This design was run with a modified .lib file in place of the original IHP SG13G2 PDK's. Gate delays, capacitances and power were changed (see the excerpt below), so these are not the results of the original IHP SG13G2. The PDK's .lef, .gds and wire RC files are unchanged.

===== src/rtl/db_pkg.sv =====
// Shared definitions for the debounce block: FSM state encodings and a helper
// that classifies qualifying states.
package db_pkg;

    typedef logic [1:0] state_t;

    localparam state_t ST_LO  = 2'd0;
    localparam state_t CHK_HI = 2'd1;
    localparam state_t ST_HI  = 2'd2;
    localparam state_t CHK_LO = 2'd3;

    function automatic logic isCheck(input state_t s);
        return (s == CHK_HI) || (s == CHK_LO);
    endfunction

endpackage


===== src/rtl/sync2.sv =====
// Two-flop synchroniser for a single asynchronous level; resets to 0.
module sync2 (
    input  logic clk,
    input  logic rst_n,
    input  logic d,
    output logic q
);

    logic meta_q;
    logic sync_q;

    always_ff @(posedge clk or negedge rst_n) begin
        if (!rst_n) begin
            meta_q <= 1'b0;
            sync_q <= 1'b0;
        end else begin
            meta_q <= d;
            sync_q <= meta_q;
        end
    end

    assign q = sync_q;

endmodule


===== src/rtl/debounce.sv =====
// Debouncer: a new synchronised level must persist for DB_CYCLES consecutive
// samples before dout follows it; busy flags an in-progress qualification.
module debounce
    import db_pkg::*;
#(
    parameter int DB_CYCLES = 16
) (
    input  logic clk,
    input  logic rst_n,
    input  logic din,
    output logic dout,
    output logic busy
);

    localparam int CW = $clog2(DB_CYCLES);
    localparam logic [CW-1:0] CNT_MAX = CW'(DB_CYCLES - 1);
    localparam logic [CW-1:0] CNT_ONE = CW'(1);

    logic          sync;
    state_t        state_q, state_d;
    logic [CW-1:0] cnt_q, cnt_d;
    logic          dout_q, dout_d;
    logic          busy_q, busy_d;

    sync2 u_sync2 (
        .clk  (clk),
        .rst_n(rst_n),
        .d    (din),
        .q    (sync)
    );

    always_ff @(posedge clk or negedge rst_n) begin
        if (!rst_n) begin
            state_q <= ST_LO;
            cnt_q   <= '0;
            dout_q  <= 1'b0;
            busy_q  <= 1'b0;
        end else begin
            state_q <= state_d;
            cnt_q   <= cnt_d;
            dout_q  <= dout_d;
            busy_q  <= busy_d;
        end
    end

    // An opposite sample in a CHK state aborts and clears the count, so
    // partial qualifications never accumulate.
    always_comb begin
        state_d = state_q;
        cnt_d   = cnt_q;
        case (state_q)
            ST_LO: begin
                if (sync) begin
                    state_d = CHK_HI;
                    cnt_d   = CNT_ONE;
                end
            end
            CHK_HI: begin
                if (!sync) begin
                    state_d = ST_LO;
                    cnt_d   = '0;
                end else if (cnt_q == CNT_MAX) begin
                    state_d = ST_HI;
                    cnt_d   = '0;
                end else begin
                    cnt_d = cnt_q + 1'b1;
                end
            end
            ST_HI: begin
                if (!sync) begin
                    state_d = CHK_LO;
                    cnt_d   = CNT_ONE;
                end
            end
            CHK_LO: begin
                if (sync) begin
                    state_d = ST_HI;
                    cnt_d   = '0;
                end else if (cnt_q == CNT_MAX) begin
                    state_d = ST_LO;
                    cnt_d   = '0;
                end else begin
                    cnt_d = cnt_q + 1'b1;
                end
            end
            default: begin
                state_d = ST_LO;
                cnt_d   = '0;
            end
        endcase
    end

    // Outputs are decoded from the next state so the flops track state_q exactly.
    always_comb begin
        dout_d = (state_d == ST_HI) || (state_d == CHK_LO);
        busy_d = isCheck(state_d);
    end

    assign dout = dout_q;
    assign busy = busy_q;

endmodule


===== config.mk =====
export PLATFORM = ihp-sg13g2
export DESIGN_NAME = debounce
export DESIGN_NICKNAME = d
export VERILOG_FILES = /design/src/rtl/db_pkg.sv /design/src/rtl/sync2.sv /design/src/rtl/debounce.sv
export SDC_FILE = /design/constraint.sdc
export NUM_CORES = 1
export LEC_CHECK = 0
export ABC_AREA = 1
export BUFFER_PORTS_ARGS = -buffer_cell sg13g2_buf_2
export CORE_AREA = 18 18 81 84
export DETAILED_ROUTE_END_ITERATION = 10
export DIE_AREA = 0 0 99 102
export LIB_FILES = /design/modified/sg13g2_stdcell_typ_1p20V_25C.lib
export PLACE_DENSITY_LB_ADDON = 0.2
export RECOVER_POWER = 50
export REMOVE_ABC_BUFFERS = 1
export SYNTH_ARGS = -nofsm -noshare
export SYNTH_HDL_FRONTEND = slang
export SYNTH_SLANG_ARGS = --single-unit

===== constraint.sdc =====
create_clock -name clk -period 1.25 [get_ports clk]
set_input_delay 0.25 -clock clk [delete_from_list [all_inputs] [get_ports clk]]
set_output_delay 0.25 -clock clk [all_outputs]
set_load 0.01 [all_outputs]

===== ihp-sg13g2_excerpts/config.mk =====
# From ihp-sg13g2/config.mk (excerpt)
# The design's config.mk overrides what is set with ?=.
export DONT_USE_CELLS += \
sg13g2_lgcp_1 \
sg13g2_sighold \
sg13g2_slgcp_1 \
sg13g2_dfrbp_2
export IO_PLACER_V ?= Metal2
export IO_PLACER_H ?= Metal3
export MIN_ROUTING_LAYER    ?= Metal2
export MAX_ROUTING_LAYER    ?= Metal5

===== ihp-sg13g2_excerpts/tech.lef =====
# From ihp-sg13g2/lef/sg13g2_tech.lef (excerpt)
LAYER Metal1
  TYPE ROUTING ;
  DIRECTION HORIZONTAL ;
  PITCH 0.42 ;
  WIDTH 0.16 ;
END Metal1
LAYER Metal2
  TYPE ROUTING ;
  DIRECTION VERTICAL ;
  PITCH 0.48 ;
  WIDTH 0.20 ;
END Metal2
LAYER Metal3
  TYPE ROUTING ;
  DIRECTION HORIZONTAL ;
  PITCH 0.42 ;
  WIDTH 0.20 ;
END Metal3
LAYER Metal4
  TYPE ROUTING ;
  DIRECTION VERTICAL ;
  PITCH 0.48 ;
  WIDTH 0.20 ;
END Metal4
LAYER Metal5
  TYPE ROUTING ;
  DIRECTION HORIZONTAL ;
  PITCH 0.42 ;
  WIDTH 0.20 ;
END Metal5
# From ihp-sg13g2/lef/sg13g2_stdcell.lef (excerpt)
SITE CoreSite
  CLASS CORE ;
  SIZE 0.48 BY 3.78 ;
END CoreSite

===== ihp-sg13g2_excerpts/setRC.tcl =====
# From ihp-sg13g2/setRC.tcl (excerpt)
# kohm/um and pF/um, for estimates until the routed wires are extracted.
set_layer_rc -layer Metal2 -resistance 2.53519E-03 -capacitance 1.69121E-04
set_layer_rc -layer Metal3 -resistance 1.54329E-03 -capacitance 1.82832E-04
set_layer_rc -layer Metal4 -resistance 6.31424E-04 -capacitance 1.66454E-04
set_layer_rc -layer Metal5 -resistance 6.84051E-04 -capacitance 8.57431E-05
set_wire_rc -signal -resistance 2.07259E-03 -capacitance 1.73072E-04
set_wire_rc -clock -resistance 2.48603E-03 -capacitance 1.44812E-04

===== ihp-sg13g2_excerpts/modified/cells.lib =====
/* modified .lib: these are not the original PDK's values */
/* Excerpt of the modified library that the flow read. Cells: for some kinds of gate, the type with
   the most instances after synthesis (run 1). It also covers part of the worst setup path after
   layout (run 1). Delay tables are given for some arcs of that path, cut to the rows and columns
   near its slews and loads. Further tables are examples, with their first few index points only.
   Everything else is left out. */
/* /design/modified/sg13g2_stdcell_typ_1p20V_25C.lib (modified) */
library (sg13g2_stdcell_typ_1p20V_25C) {
  delay_model : table_lookup;
  capacitive_load_unit (1,pf);
  leakage_power_unit : "1pW";
  time_unit : "1ns";
  voltage_unit : "1V";
  nom_voltage : 1.2;
  power_lut_template (POWER_7x7ds1) {
    variable_1 : input_transition_time;
    variable_2 : total_output_net_capacitance;
  }
  lu_table_template (TIMING_DELAY_7x7ds1) {
    variable_1 : input_net_transition;
    variable_2 : total_output_net_capacitance;
  }
  power_lut_template (passive_POWER_7x1ds1) {
    variable_1 : input_transition_time;
  }
  cell (sg13g2_buf_2) {
    area : 9.072;
    pin (X) {
      direction : "output";
      function : "A";
      timing () {
        related_pin : "A";
        timing_sense : positive_unate;
        timing_type : combinational;
        cell_rise (TIMING_DELAY_7x7ds1) {
          index_1 ("0.0186, 0.0966, 0.174, 0.3294");
          index_2 ("0.001, 0.0468");
          values ( \
            "0.0852238, 0.191827", \
            "0.142133, 0.250379", \
            "0.178954, 0.289452", \
            "0.232244, 0.34917" \
          );
        }
      }
    }
    pin (A) {
      direction : "input";
      capacitance : 0.00288119;
      rise_capacitance : 0.0029293;
      fall_capacitance : 0.00283307;
    }
  }
  cell (sg13g2_dfrbpq_1) {
    area : 48.9888;
    cell_leakage_power : 770.879;
    pin (Q) {
      direction : "output";
      function : "IQ";
      timing () {
        related_pin : "CLK";
        timing_sense : non_unate;
        timing_type : rising_edge;
        cell_rise (TIMING_DELAY_7x7ds1) {
          index_1 ("0.0186, 0.0966, 0.174");
          index_2 ("0.0234, 0.039");
          values ( \
            "0.214909, 0.256926", \
            "0.251911, 0.29404", \
            "0.276693, 0.318811" \
          );
        }
      }
    }
    pin (CLK) {
      direction : "input";
      capacitance : 0.00304665;
      rise_capacitance : 0.00326629;
      fall_capacitance : 0.0027904;
      internal_power () {
        rise_power (passive_POWER_7x1ds1) {
          index_1 ("0.0186, 0.0966, 0.174");
          values ( \
            "0.0109363, 0.0105539, 0.01058" \
          );
        }
      }
    }
    pin (D) {
      direction : "input";
      capacitance : 0.00156158;
      rise_capacitance : 0.00155048;
      fall_capacitance : 0.00157269;
    }
    pin (RESET_B) {
      direction : "input";
      capacitance : 0.00559533;
      rise_capacitance : 0.00560625;
      fall_capacitance : 0.00558622;
    }
    ff (IQ,IQN) {
      clear : "RESET_B'";
      clocked_on : "CLK";
      next_state : "D";
    }
  }
  cell (sg13g2_inv_2) {
    area : 7.2576;
    cell_leakage_power : 119.658;
    pin (Y) {
      direction : "output";
      function : "!(A)";
      timing () {
        related_pin : "A";
        timing_sense : negative_unate;
        timing_type : combinational;
        cell_rise (TIMING_DELAY_7x7ds1) {
          index_1 ("0.0186, 0.0966, 0.174");
          index_2 ("0.001, 0.0468");
          values ( \
            "0.0151995, 0.0716568", \
            "0.028614, 0.107709", \
            "0.0351275, 0.136089" \
          );
        }
      }
      internal_power () {
        related_pin : "A";
        rise_power (POWER_7x7ds1) {
          index_1 ("0.0186, 0.0966");
          index_2 ("0.001, 0.0468, 0.078");
          values ( \
            "0.00152381, 0.00211291, 0.00210409", \
            "0.0016009, 0.00182214, 0.00191127" \
          );
        }
      }
    }
    pin (A) {
      direction : "input";
      capacitance : 0.00505064;
      rise_capacitance : 0.005141;
      fall_capacitance : 0.00496028;
    }
  }
  cell (sg13g2_nand2_1) {
    area : 7.2576;
    cell_leakage_power : 102.369;
    pin (Y) {
      direction : "output";
      function : "!(A*B)";
      timing () {
        related_pin : "A";
        timing_sense : negative_unate;
        timing_type : combinational;
        cell_rise (TIMING_DELAY_7x7ds1) {
          index_1 ("0.0186, 0.0966, 0.174");
          index_2 ("0.001, 0.0234, 0.039");
          values ( \
            "0.0195375, 0.0746999, 0.111883", \
            "0.0375868, 0.111381, 0.14989", \
            "0.0465942, 0.140445, 0.183553" \
          );
        }
      }
      internal_power () {
        related_pin : "B";
        rise_power (POWER_7x7ds1) {
          index_1 ("0.0186, 0.0966");
          index_2 ("0.001, 0.0234");
          values ( \
            "0.00140025, 0.00150616", \
            "0.00129074, 0.00140844" \
          );
        }
      }
    }
    pin (A) {
      direction : "input";
      capacitance : 0.00268391;
      rise_capacitance : 0.00272271;
      fall_capacitance : 0.00264512;
    }
    pin (B) {
      direction : "input";
      capacitance : 0.00276965;
      rise_capacitance : 0.00287931;
      fall_capacitance : 0.00265999;
    }
  }
}

The following results are with the modified .lib, not the original.
# Word-level counts from Yosys, hierarchy flattened
# Cells that the tools add are included.
# Widths: inputs -> output; s select.
[word_totals] register_bits=10 elab_cells=33
[op_classes] add_sub_neg=1 n_eq_ne=9 n_mux=13 reduce_logical=4
[ops] cell="$mux 4" n=5
[ops] cell="$pmux 4 s4" n=1
[ops] cell="$mux 2" n=6
[ops] cell="$eq 2x2->1 const B" n=4
[ops] cell="$pmux 2 s4" n=1
[ops] cell="$add 4x1->4 const B" n=1
[ops] cell="$eq 2x1->1 const B" n=2
[ops] cell="$eq 4x4->1 const B" n=1
[ops] cell="$logic_not 2->1" n=1
[ops] cell="$logic_or 1x1->1" n=2
[ops] cell="$ne 2x1->1 const B" n=1
[ops] cell="$ne 2x2->1 const B" n=1
[ops] cell="$reduce_and 2->1" n=1

# Depth between registers and ports, before layout
# Gate-level depths: netlist (run 1).
[logic_depth] ltp_word=6 ltp_mapped=7

# Cells and area by module
# Synthesis (run 1) repeated with hierarchy kept, for this count alone.
[unflattened] hier_cells=46 area_unflattened_um2=682.2
[by_module_without_submodules] module="debounce" instances=1 cells_each=44 area_per_inst_um2=584.2 seq_area_each_um2=293.9
[by_module_without_submodules] module="sync2" instances=1 cells_each=2 area_per_inst_um2=98.0 seq_area_each_um2=98.0

# Least setup slack after synthesis (run 1)
# No wires, ideal clock.
[synth_path] path_kind="register -> register" startpoint="register state_q[1]" endpoint="register cnt_q[3]" setup_ns=0.111 arrival_time_ns=0.438 required_ns=1.139 slack_ns=0.700 stages_incl_launch_ff=7 synth_period_minus_slack_ns=0.550 cell_sequence="dfrbpq_1 -> nand2_1 -> nand2_1 -> nand2b_2 -> inv_2 -> nand2_1 -> nand2_2"
[synth_via] elab_chain_len=3
[synth_lines] item="start: declaration" line="debounce.sv:20" text="state_t state_q, state_d;"
[synth_lines] item="start signal: assignment" line="debounce.sv:39" text="state_q <= state_d;"
[synth_lines] item="$eq 2x2->1 or $logic_not 2->1 (tied branches)" line="debounce.sv:51" text="case (state_q)"
[synth_lines] item="$ne 2x2->1 (no source line) or $ne 2x1->1 (tied branches)"
[synth_lines] item="$reduce_and 2->1 (no source line)"
[synth_lines] item="end signal: assignment" line="debounce.sv:40" text="cnt_q <= cnt_d;"
[synth_lines] item="end: declaration" line="debounce.sv:21" text="logic [CW-1:0] cnt_q, cnt_d;"
# Parallel ways exist; a longest one is shown, timed or not.
# A chain may end at the register's enable or synchronous reset.

# The excerpt's cells in the synthesized netlist (run 1)
[synth_cells_by_type] cell="nand2_1" n=22 total_area_um2=159.7
[synth_cells_by_type] cell="dfrbpq_1" n=8 total_area_um2=391.9
[synth_cells_by_type] cell="inv_2" n=5 total_area_um2=36.3
[synth_cells_by_type] cell="other types (7)" n=18 total_area_um2=168.7
[synth_cells_by_type] cell="all cells" n=53 total_area_um2=756.6

# Worst setup path after layout (run 1), arc by arc
# Extracted parasitics: loads include the wires, and delays are computed at the effective capacitance, not at the whole load.
[layout_launch] path_kind="register -> output" launch_clock_arrival_ns=0.2496
[layout_arcs] cell="dfrbpq_1" arc="CLK -> Q" edges="rise -> rise" input_wire_delay_ns=0.0000 input_transition_ns=0.0704 fanout=6 load_pF=0.0276 cell_delay_ns=0.2507 out_arrival_ns=0.5004
[layout_arcs] cell="buf_2" arc="A -> X" edges="rise -> rise" input_wire_delay_ns=0.0002 input_transition_ns=0.1143 fanout=1 load_pF=0.0119 cell_delay_ns=0.1764 out_arrival_ns=0.6770
[layout_path_end] arrival_time_ns=0.6772 required_ns=1.0000 slack_ns=0.3228

The following results are with the modified .lib, not the original.
==> metrics.csv, run 1 <==
metric,value,unit
core area,4010,µm²
largest net degree at the start of global routing,9,
CTS Sinks,8,
Worst Skew,0.002244,ns
Setup Buffers After CTS,0,
Peak VDD IR,2.992,mV
CTS Buf Count,3,
diode count,0,
Netlist cell types,10,
crit path max-delay cell type,dfrbpq_1,
vias in the first global route,342,
combinational share of power,0.055,
Critical Path Start Type,flip-flop,
share of post-route cells with drive strength above 1,0.3000,
crit-path cells,buf_2,
vias per cell,5.050,
Mapped Cells,53,
H-tree levels,1,
leakage,151.5,nW
first-pass GRT wire length,1836,µm
Vias,303,
total of max-cap violations,0,
I/O pin cnt,5,
CTS tree,built,
register share of total power,0.767,
row cnt,17,
unrepaired setup endpoints after global routing,no,
"Clk Latency, worst-skew pair",0.25,ns
clk slew on worst S/H paths,0.07,ns
"Slew Viols, Final",0,
sequential share of the synthesized area,0.5180,
top-count cell post-synth,nand2_1,
Clock Power Share,0.177,
commonest cells in the synthesized netlist,"nand2_1, dfrbpq_1, nand2_2",
Initial Util,0.1887,
Metal2 WL,598,µm
Iter 0 DRT Violations,18,
CP max FO,6,
"Buf+Inv Stages, Crit Path",1,
CP max stage delay,0.25,ns
Sw Ratio,0.1760,
GR Layer Usage Metal4,0,
Final Core Density,0.2041,
HPWL Detailed,815.6,µm
Yosys top cell by area,dfrbpq_1,
YS warnings,1,
drt wl/cell,17.12,µm
hold crit path type,primary input to flip-flop,
# setup viols final,0,
min Tclk post-route,0.9271,ns
Area growth syn-to-layout,8.153,%
PortBufs,4,
Max Clk Rate,1079,MHz
Metal4 WL,1,µm
initial antenna violation count,0,
Fin Hold WS,0.1049,ns
relative slew slack,0.8632,
post-synthesis register bit count,8,
Crit Path Class,flip-flop to output pin,
Antenna Nets Post-Route,0,
synthesized area per cell,14.28,µm²
die width,99,µm
Power Density,577.5,nW/µm²
GRT Residual Overflow,0,
PostCTS Resize Cnt,0,
Area contributors post-synth,"dfrbpq_1, nand2_1, nand2_2",
tap cells,0,
Slew @ Worst Pin,0.3430,ns
Setup TNS Final,0,ns
final hold viol count,0,
Arrival @ worst endpoint,0.68,ns
max-fanout violation count,0,
Bufs on Longest Clock Path,2,
required time at the worst-slack endpoint,1.00,ns
root buffer cell,buf_2,
Metal2 Track Usage GR,0.04607,
routability cong.,0.4613,
Detailed Routing Iterations Pass 1,3,
final net count,65,
Global Route Usage Sum,0.01783,
status,"finished, final reports clean",
post-route clock period utilization,0.7417,
endpoint class of the critical path,output pin,
hold_buf cts,0,
Psw,0.08318,mW
DRC,0,
post-synth top area share,0.5180,
Most used DFF post-synth,dfrbpq_1,
die area,10100,µm²
die height,102,µm
area of the mapped netlist,756.6,µm²
GR Util Metal3,0.02713,
grt peak-use layer,Metal2,
total wire length,1027,µm
crit-path leading delay family,flip-flops,
P_int,0.3892,mW
Metal3 wire length,427,µm
==> registers in the layout, summed over array words and instances (netlist names) <==
name / count
cnt_q: 4
u_sync2.q: 1
u_sync2.meta_q: 1
state_q: 2
==> final cells by class <==
class	instances	area (µm²)
fillers	294	3192
flip-flops and latches	8	391.9
multi-input cells	35	301.2
inverters	10	63.50
repair buffers	4	34.47
clock buffers	3	27.22
==> metal layers <==
metal | vias to the layer above | part of all wire
Metal1 | 180 | -
Metal5 | - | 0
Metal2 | 121 | 0.58
Metal4 | 0 | 0.00097
Metal3 | 2 | 0.42
==> power groups by stage <==
stage	combinational, mW	sequential, mW	clock [mW]
finish	0.0262	0.363	0.0838
floorplan	0.0173	0.367	0
global route	0.0321	0.364	0.0988
CTS	0.0270	0.363	0.0844
global placement	0.0272	0.370	0
detailed placement	0.0271	0.369	0
==> worst paths after layout <==
kind,start,endpoint,slack (ns),cells past startpoint
min in group asynchronous,rst_n,cnt_q[0]$_DFFE_PN0P_,0.48,1
worst min-delay path,din,u_sync2.meta_q$_DFF_PN0_,0.10,1
worst max-delay path,state_q[0]$_DFF_PN0_,busy,0.32,1
worst max register to register,state_q[1]$_DFF_PN0_,cnt_q[3]$_DFFE_PN0P_,0.64,7
worst min register to register,u_sync2.meta_q$_DFF_PN0_,u_sync2.q$_DFF_PN0_,0.20,0
max in group asynchronous,rst_n,state_q[0]$_DFF_PN0_,0.75,1
==> per-stage QoR <==
stage	setup WS (ns)	total power, mW	area [µm²]	cells
final	0.3229	0.4725	818.3	60
after global routing	0.2513	0.4953	818.3	60
after CTS	0.3138	0.4739	820.1	60
after detailed placement	0.6006	0.3964	792.9	57
after global placement	0.6212	0.3968	792.9	57
after floorplan	0.7001	0.3844	756.6	53
==> cell usage in the layout, fill, tap and decap left out <==
cell      count
nand2_2       6
inv_2         5
nand4_1       2
nand3_1       2
dfrbpq_1      8
nand2b_1      1
nand2b_2      1
buf_1         1
nand3b_1      1
nand2_1      22
buf_2         6
inv_1         5
==> worst register-to-register path, delay by kind of cell, from the launching register on <==
family / cells / stage delay [ns]
buffers and inverters: 2 / 0.07
AND/OR/NAND/NOR: 5 / 0.20
flip-flops: 1 / 0.24
==> cells by family (layout without fill, tap and decap cells) <==
group,after synthesis,count (layout),share of synthesized area
buf+inv,10,17,0.08393
flops,8,8,0.5180
simple gates,35,35,0.3981
No activity file was read; power rests on OpenSTA's default activity.
==> inputs of run 2 (changes only) <==
- ABC_AREA: 1 -> 0
- clock period: 1.25 -> 0.95 ns (I/O delays scaled with it)
The following results are with the modified .lib, not the original.
==> metrics.csv, run 2 <==
metric,value,unit
status,"finished, final reports clean",
Setup TNS Final,0,ns
Worst Skew,0.0002067,ns
Antenna Nets Post-Route,0,
row cnt,17,
endpoint class of the critical path,output pin,
initial antenna violation count,0,
multi-input gate area in the final layout,225.0,µm²
max reg flops,4,
Crit Path Class,flip-flop to output pin,
total of max-cap violations,0,
I/O pin cnt,5,
hold_buf cts,0,
Power Density,907.0,nW/µm²
Most used DFF post-synth,dfrbpq_1,
Fin Hold WS,0.05193,ns
post-synthesis register bit count,8,
die area,10100,µm²
largest net degree at the start of global routing,9,
Area growth syn-to-layout,10.29,%
crit-path cells,buf_2,
die height,102,µm
first-pass GRT wire length,1454,µm
sequential share of the synthesized area,0.6353,
die width,99,µm
Max Clk Rate,1172,MHz
CP max FO,4,
xor and xnor area share after synthesis,0.1176,
"Slew Viols, Final",0,
unrepaired setup endpoints after global routing,no,
YS warnings,1,
required time at the worst-slack endpoint,0.76,ns
mux cell area share after synthesis,0.02941,
largest registers,"cnt_q x4, state_q x2",
Seq. cell area,393.7,µm²
R2R Setup Slk,0.13,ns
CP max stage delay,0.24,ns
area of the mapped netlist,616.9,µm²
"Clk Latency, worst-skew pair",0.25,ns
CTS Sinks,8,
Critical Path Start Type,flip-flop,
"most common cell after layout, fill and taps aside",dfrbpq_1,
tap cells,0,
PostCTS Resize Cnt,0,
Detailed Routing Iterations Pass 1,4,
max-fanout violation count,0,
"Buf+Inv Stages, Crit Path",1,
Bufs on Longest Clock Path,2,
root buffer cell,buf_2,
vias in the first global route,238,
Mapped Cells,29,
Vias,220,
hold crit path type,primary input to flip-flop,
total wire length,879,µm
Netlist cell types,11,
# setup viols final,0,
Iter 0 DRT Violations,12,
Biggest register,cnt_q,
commonest cells in the synthesized netlist,"dfrbpq_1, nand2_1, xor2_1",
H-tree levels,1,
drt wl/cell,24.42,µm
top-count cell post-synth,dfrbpq_1,
simple-gate share of the synthesized area,0.1588,
HPWL Detailed,672.5,µm
synthesized area per cell,21.27,µm²
Slew @ Worst Pin,0.3702,ns
Area contributors post-synth,"dfrbpq_1, xor2_1, nand2_1",
final hold viol count,0,
fillers,298,
vias per cell,6.111,
Global Route Usage Sum,0.01471,
leakage,155.8,nW
Initial Util,0.1538,
crit path max-delay cell type,dfrbpq_1,
Setup Buffers After CTS,0,
DRC,0,
largest family of logic cells by synthesized area,simple AND/OR/NAND/NOR gates,
crit-path leading delay family,flip-flops,
relative slew slack,0.8524,
post-synthesis compound-gate area fraction,0.05882,
CTS Buf Count,3,
Yosys top cell by area,dfrbpq_1,
min Tclk post-route,0.8531,ns
Arrival @ worst endpoint,0.66,ns
share of post-route cells with drive strength above 1,0.2222,
GRT Residual Overflow,0,
clk slew on worst S/H paths,0.08,ns
core area,4010,µm²
PortBufs,4,
post-synth top area share,0.6353,
Peak VDD IR,2.019,mV
final net count,41,
post-route clock period utilization,0.8980,
diode count,0,
CTS tree,built,
most frequent cells in the layout,"dfrbpq_1, buf_2, nand2_1, xor2_1, o21ai_1",
routability cong.,0.4752,
## run 2: cell count changes in the layout (fill, tap and decap cells not counted), moves of 2 or more
cell / change
inv_1: -5
inv_2: -5
nand2_1: -18
nand2_2: -6
nand4_1: -2
nor2_1: +2
o21ai_1: +3
xor2_1: +4
## run 2: final cells by class
class | instances | share of cell area
clock buffers | 3 | 0.04000
multi-input cells | 21 | 0.3307
flip-flops and latches | 8 | 0.5787
repair buffers | 4 | 0.05067
## run 2: logic make-up after synthesis
kind of cell | count (synthesis)
and+or+nand+nor | 11
muxes | 1
DFF | 8
xor gates and xnor gates | 5
AOI/OAI and AO/OA | 4
## run 2: per-stage QoR
step / util / worst slack (ns) / cells / power [mW] / area [µm²]
final: 0.1697 / 0.09686 / 36 / 0.6172 / 680.4
after detailed placement: 0.1629 / 0.1340 / 33 / 0.5153 / 653.2
after CTS: 0.1697 / 0.04462 / 36 / 0.6230 / 680.4
after floorplan: - / 0.2274 / 29 / 0.5019 / 616.9
after global routing: 0.1697 / 0.02925 / 36 / 0.6416 / 680.4
after global placement: 0.1629 / 0.1236 / 33 / 0.5171 / 653.2
## run 2: power by group
part           internal, mW  switching, mW
Sequential            0.465         0.0141
Combinational        0.0102         0.0162
Clock                0.0367         0.0745
Total                 0.512          0.105
## run 2: worst paths after layout
check	from	endpoint	cells after the start
max	state_q[1]$_DFF_PN0_	dout	1
min	din	u_sync2.meta_q$_DFF_PN0_	1
max reg2reg	state_q[1]$_DFF_PN0_	cnt_q[3]$_DFFE_PN0P_	3
min reg2reg	u_sync2.meta_q$_DFF_PN0_	u_sync2.q$_DFF_PN0_	0
max in group asynchronous	rst_n	cnt_q[0]$_DFFE_PN0P_	1
min in group asynchronous	rst_n	state_q[0]$_DFF_PN0_	1
## run 2: metal layers
| metal | vias up | wire length [µm] | global-route usage |
|---|---|---|---|
| Metal5 | - | 0 | 0 |
| Metal4 | 0 | 3 | 0 |
| Metal3 | 2 | 423 | 0.02527 |
| Metal2 | 99 | 452 | 0.03432 |
| Metal1 | 119 | - | - |
==> inputs of run 3 (changes only) <==
- MAX_ROUTING_LAYER: default -> Metal4
- SETUP_SLACK_MARGIN: default -> 0.1
The following results are with the modified .lib, not the original.
==> metrics.csv, run 3 (synthesis gave the netlist of run 2 again) <==
metric,value,unit
hold_buf cts,0,
crit-path cells,buf_8,
Clock Power Share,0.178,
vias per cell,5.769,
share of post-route cells with drive strength above 1,0.2821,
hold crit path type,primary input to flip-flop,
required time at the worst-slack endpoint,0.76,ns
FF-to-FF path depth,3,
Final Core Density,0.1801,
CP max stage delay,0.24,ns
Min-Delay Path Depth,1,
Setup TNS Final,0,ns
Global Route Usage Sum,0.02059,
Antenna Nets Post-Route,0,
pre-CTS setup slack,0.1340,ns
total of max-cap violations,0,
Slew @ Worst Pin,0.3701,ns
Iter 0 DRT Violations,8,
first-pass GRT wire length,1490,µm
largest net degree at the start of global routing,9,
HPWL Detailed,672.5,µm
min Tclk post-route,0.8097,ns
"Buf+Inv Stages, Crit Path",1,
Worst Skew,0.001446,ns
Reg2Reg Launch Point,cnt_q[1]$_DFFE_PN0P_,
vias in the first global route,242,
Vias,225,
diode count,0,
Peak VDD IR,2.392,mV
crit path max-delay cell type,dfrbpq_2,
row cnt,17,
drt wl/cell,23.87,µm
post-route clock period utilization,0.8523,
relative slew slack,0.8524,
Arrival @ worst endpoint,0.62,ns
clk slew on worst S/H paths,0.08,ns
Power Density,864.0,nW/µm²
setup ws final,0.1403,ns
worst hold endpoint,u_sync2.meta_q$_DFF_PN0_,
register share of total power,0.774,
total power,0.6239,mW
R2R Setup Slk,0.15,ns
Sw Ratio,0.1697,
total wire length,931,µm
unrepaired setup endpoints after global routing,yes,
CTS Buf Count,3,
DRC,0,
P_int,0.5179,mW
Crit Path Class,flip-flop to output pin,
root buffer cell,buf_2,
combinational share of power,0.049,
status,"finished, final reports clean",
I/O pin cnt,5,
Psw,0.1058,mW
hold_sp,din,
core area,4010,µm²
reg-to-reg endpoint,state_q[1]$_DFF_PN0_,
GRT Residual Overflow,0,
PortBufs,4,
die width,99,µm
leakage,153.9,nW
"most common cell after layout, fill and taps aside",buf_2,
Area growth syn-to-layout,17.06,%
die area,10100,µm²
CP max FO,7,
final net count,44,
routability cong.,0.5862,
CTS Sinks,8,
Bufs on Longest Clock Path,2,
endpoint class of the critical path,output pin,
"Clk Latency, worst-skew pair",0.25,ns
H-tree levels,1,
Critical Path Start Type,flip-flop,
Detailed Routing Iterations Pass 1,3,
initial antenna violation count,0,
max-fanout violation count,0,
CTS tree,built,
largest registers,"cnt_q x4, state_q x2",
# setup viols final,0,
Biggest register,cnt_q,
Max Clk Rate,1235,MHz
max reg flops,4,
die height,102,µm
"Slew Viols, Final",0,
Initial Util,0.1538,
crit-path leading delay family,flip-flops,
tap cells,0,
final hold viol count,0,
-- run 3: cell types whose count changed in the layout (fill, tap and decap cells not counted) --
cell,change
buf_1,+3
buf_2,-1
buf_8,+1
dfrbpq_1,-3
dfrbpq_2,+3
-- run 3: power by group through the flow --
stage	clock network, mW	logic, mW	registers (mW)
3_3_place_gp	0	0.0286	0.488
2_1_floorplan	0	0.0165	0.485
5_1_grt	0.131	0.0336	0.484
4_1_cts	0.117	0.0275	0.480
6_report	0.111	0.0303	0.483
3_5_place_dp	0	0.0271	0.488
-- run 3: layer usage --
metal	wire (µm)	vias up	GRT usage	share of wire
Metal5	0	-	-	0
Metal1	-	125	-	-
Metal4	3	0	0	0.0032
Metal2	497	98	0.03526	0.53
Metal3	431	2	0.02527	0.46
-- run 3: stage by stage --
stage,cell area [µm²],hold slack [ns],std cells
3_5_place_dp,653.2,0.1829,33
6_report,722.1,0.05284,39
4_1_cts,684.0,0.04230,36
3_3_place_gp,653.2,0.1829,33
2_1_floorplan,616.9,0.1784,29
5_1_grt,722.1,0.02607,39
-- run 3: final cells by class --
type	count	area (µm²)
clock buffers	3	27.22
fillers	301	3288
multi-input cells	21	225.0
flip-flops and latches	8	399.2
repair buffers	7	70.76
-- run 3: worst max path at each step --
stage                     slack, ns                 start                    to  cells after the start
after floorplan                0.23  cnt_q[0]$_DFFE_PN0P_  state_q[1]$_DFF_PN0_                      3
after global placement         0.12  state_q[1]$_DFF_PN0_  cnt_q[3]$_DFFE_PN0P_                      3
after detailed placement       0.13  state_q[1]$_DFF_PN0_  cnt_q[3]$_DFFE_PN0P_                      3
after CTS                      0.11  state_q[0]$_DFF_PN0_                  busy                      1
after global routing           0.09  cnt_q[1]$_DFFE_PN0P_  state_q[1]$_DFF_PN0_                      3
final                          0.14  state_q[0]$_DFF_PN0_                  busy                      1
-- run 3: timing repair --
item	4_1_cts	5_1_grt
setup buffers	0	3
setup endpoints to repair	2	4
hold endpoints to repair	0	0
gates resized for setup	2	3
pin swaps	0	2
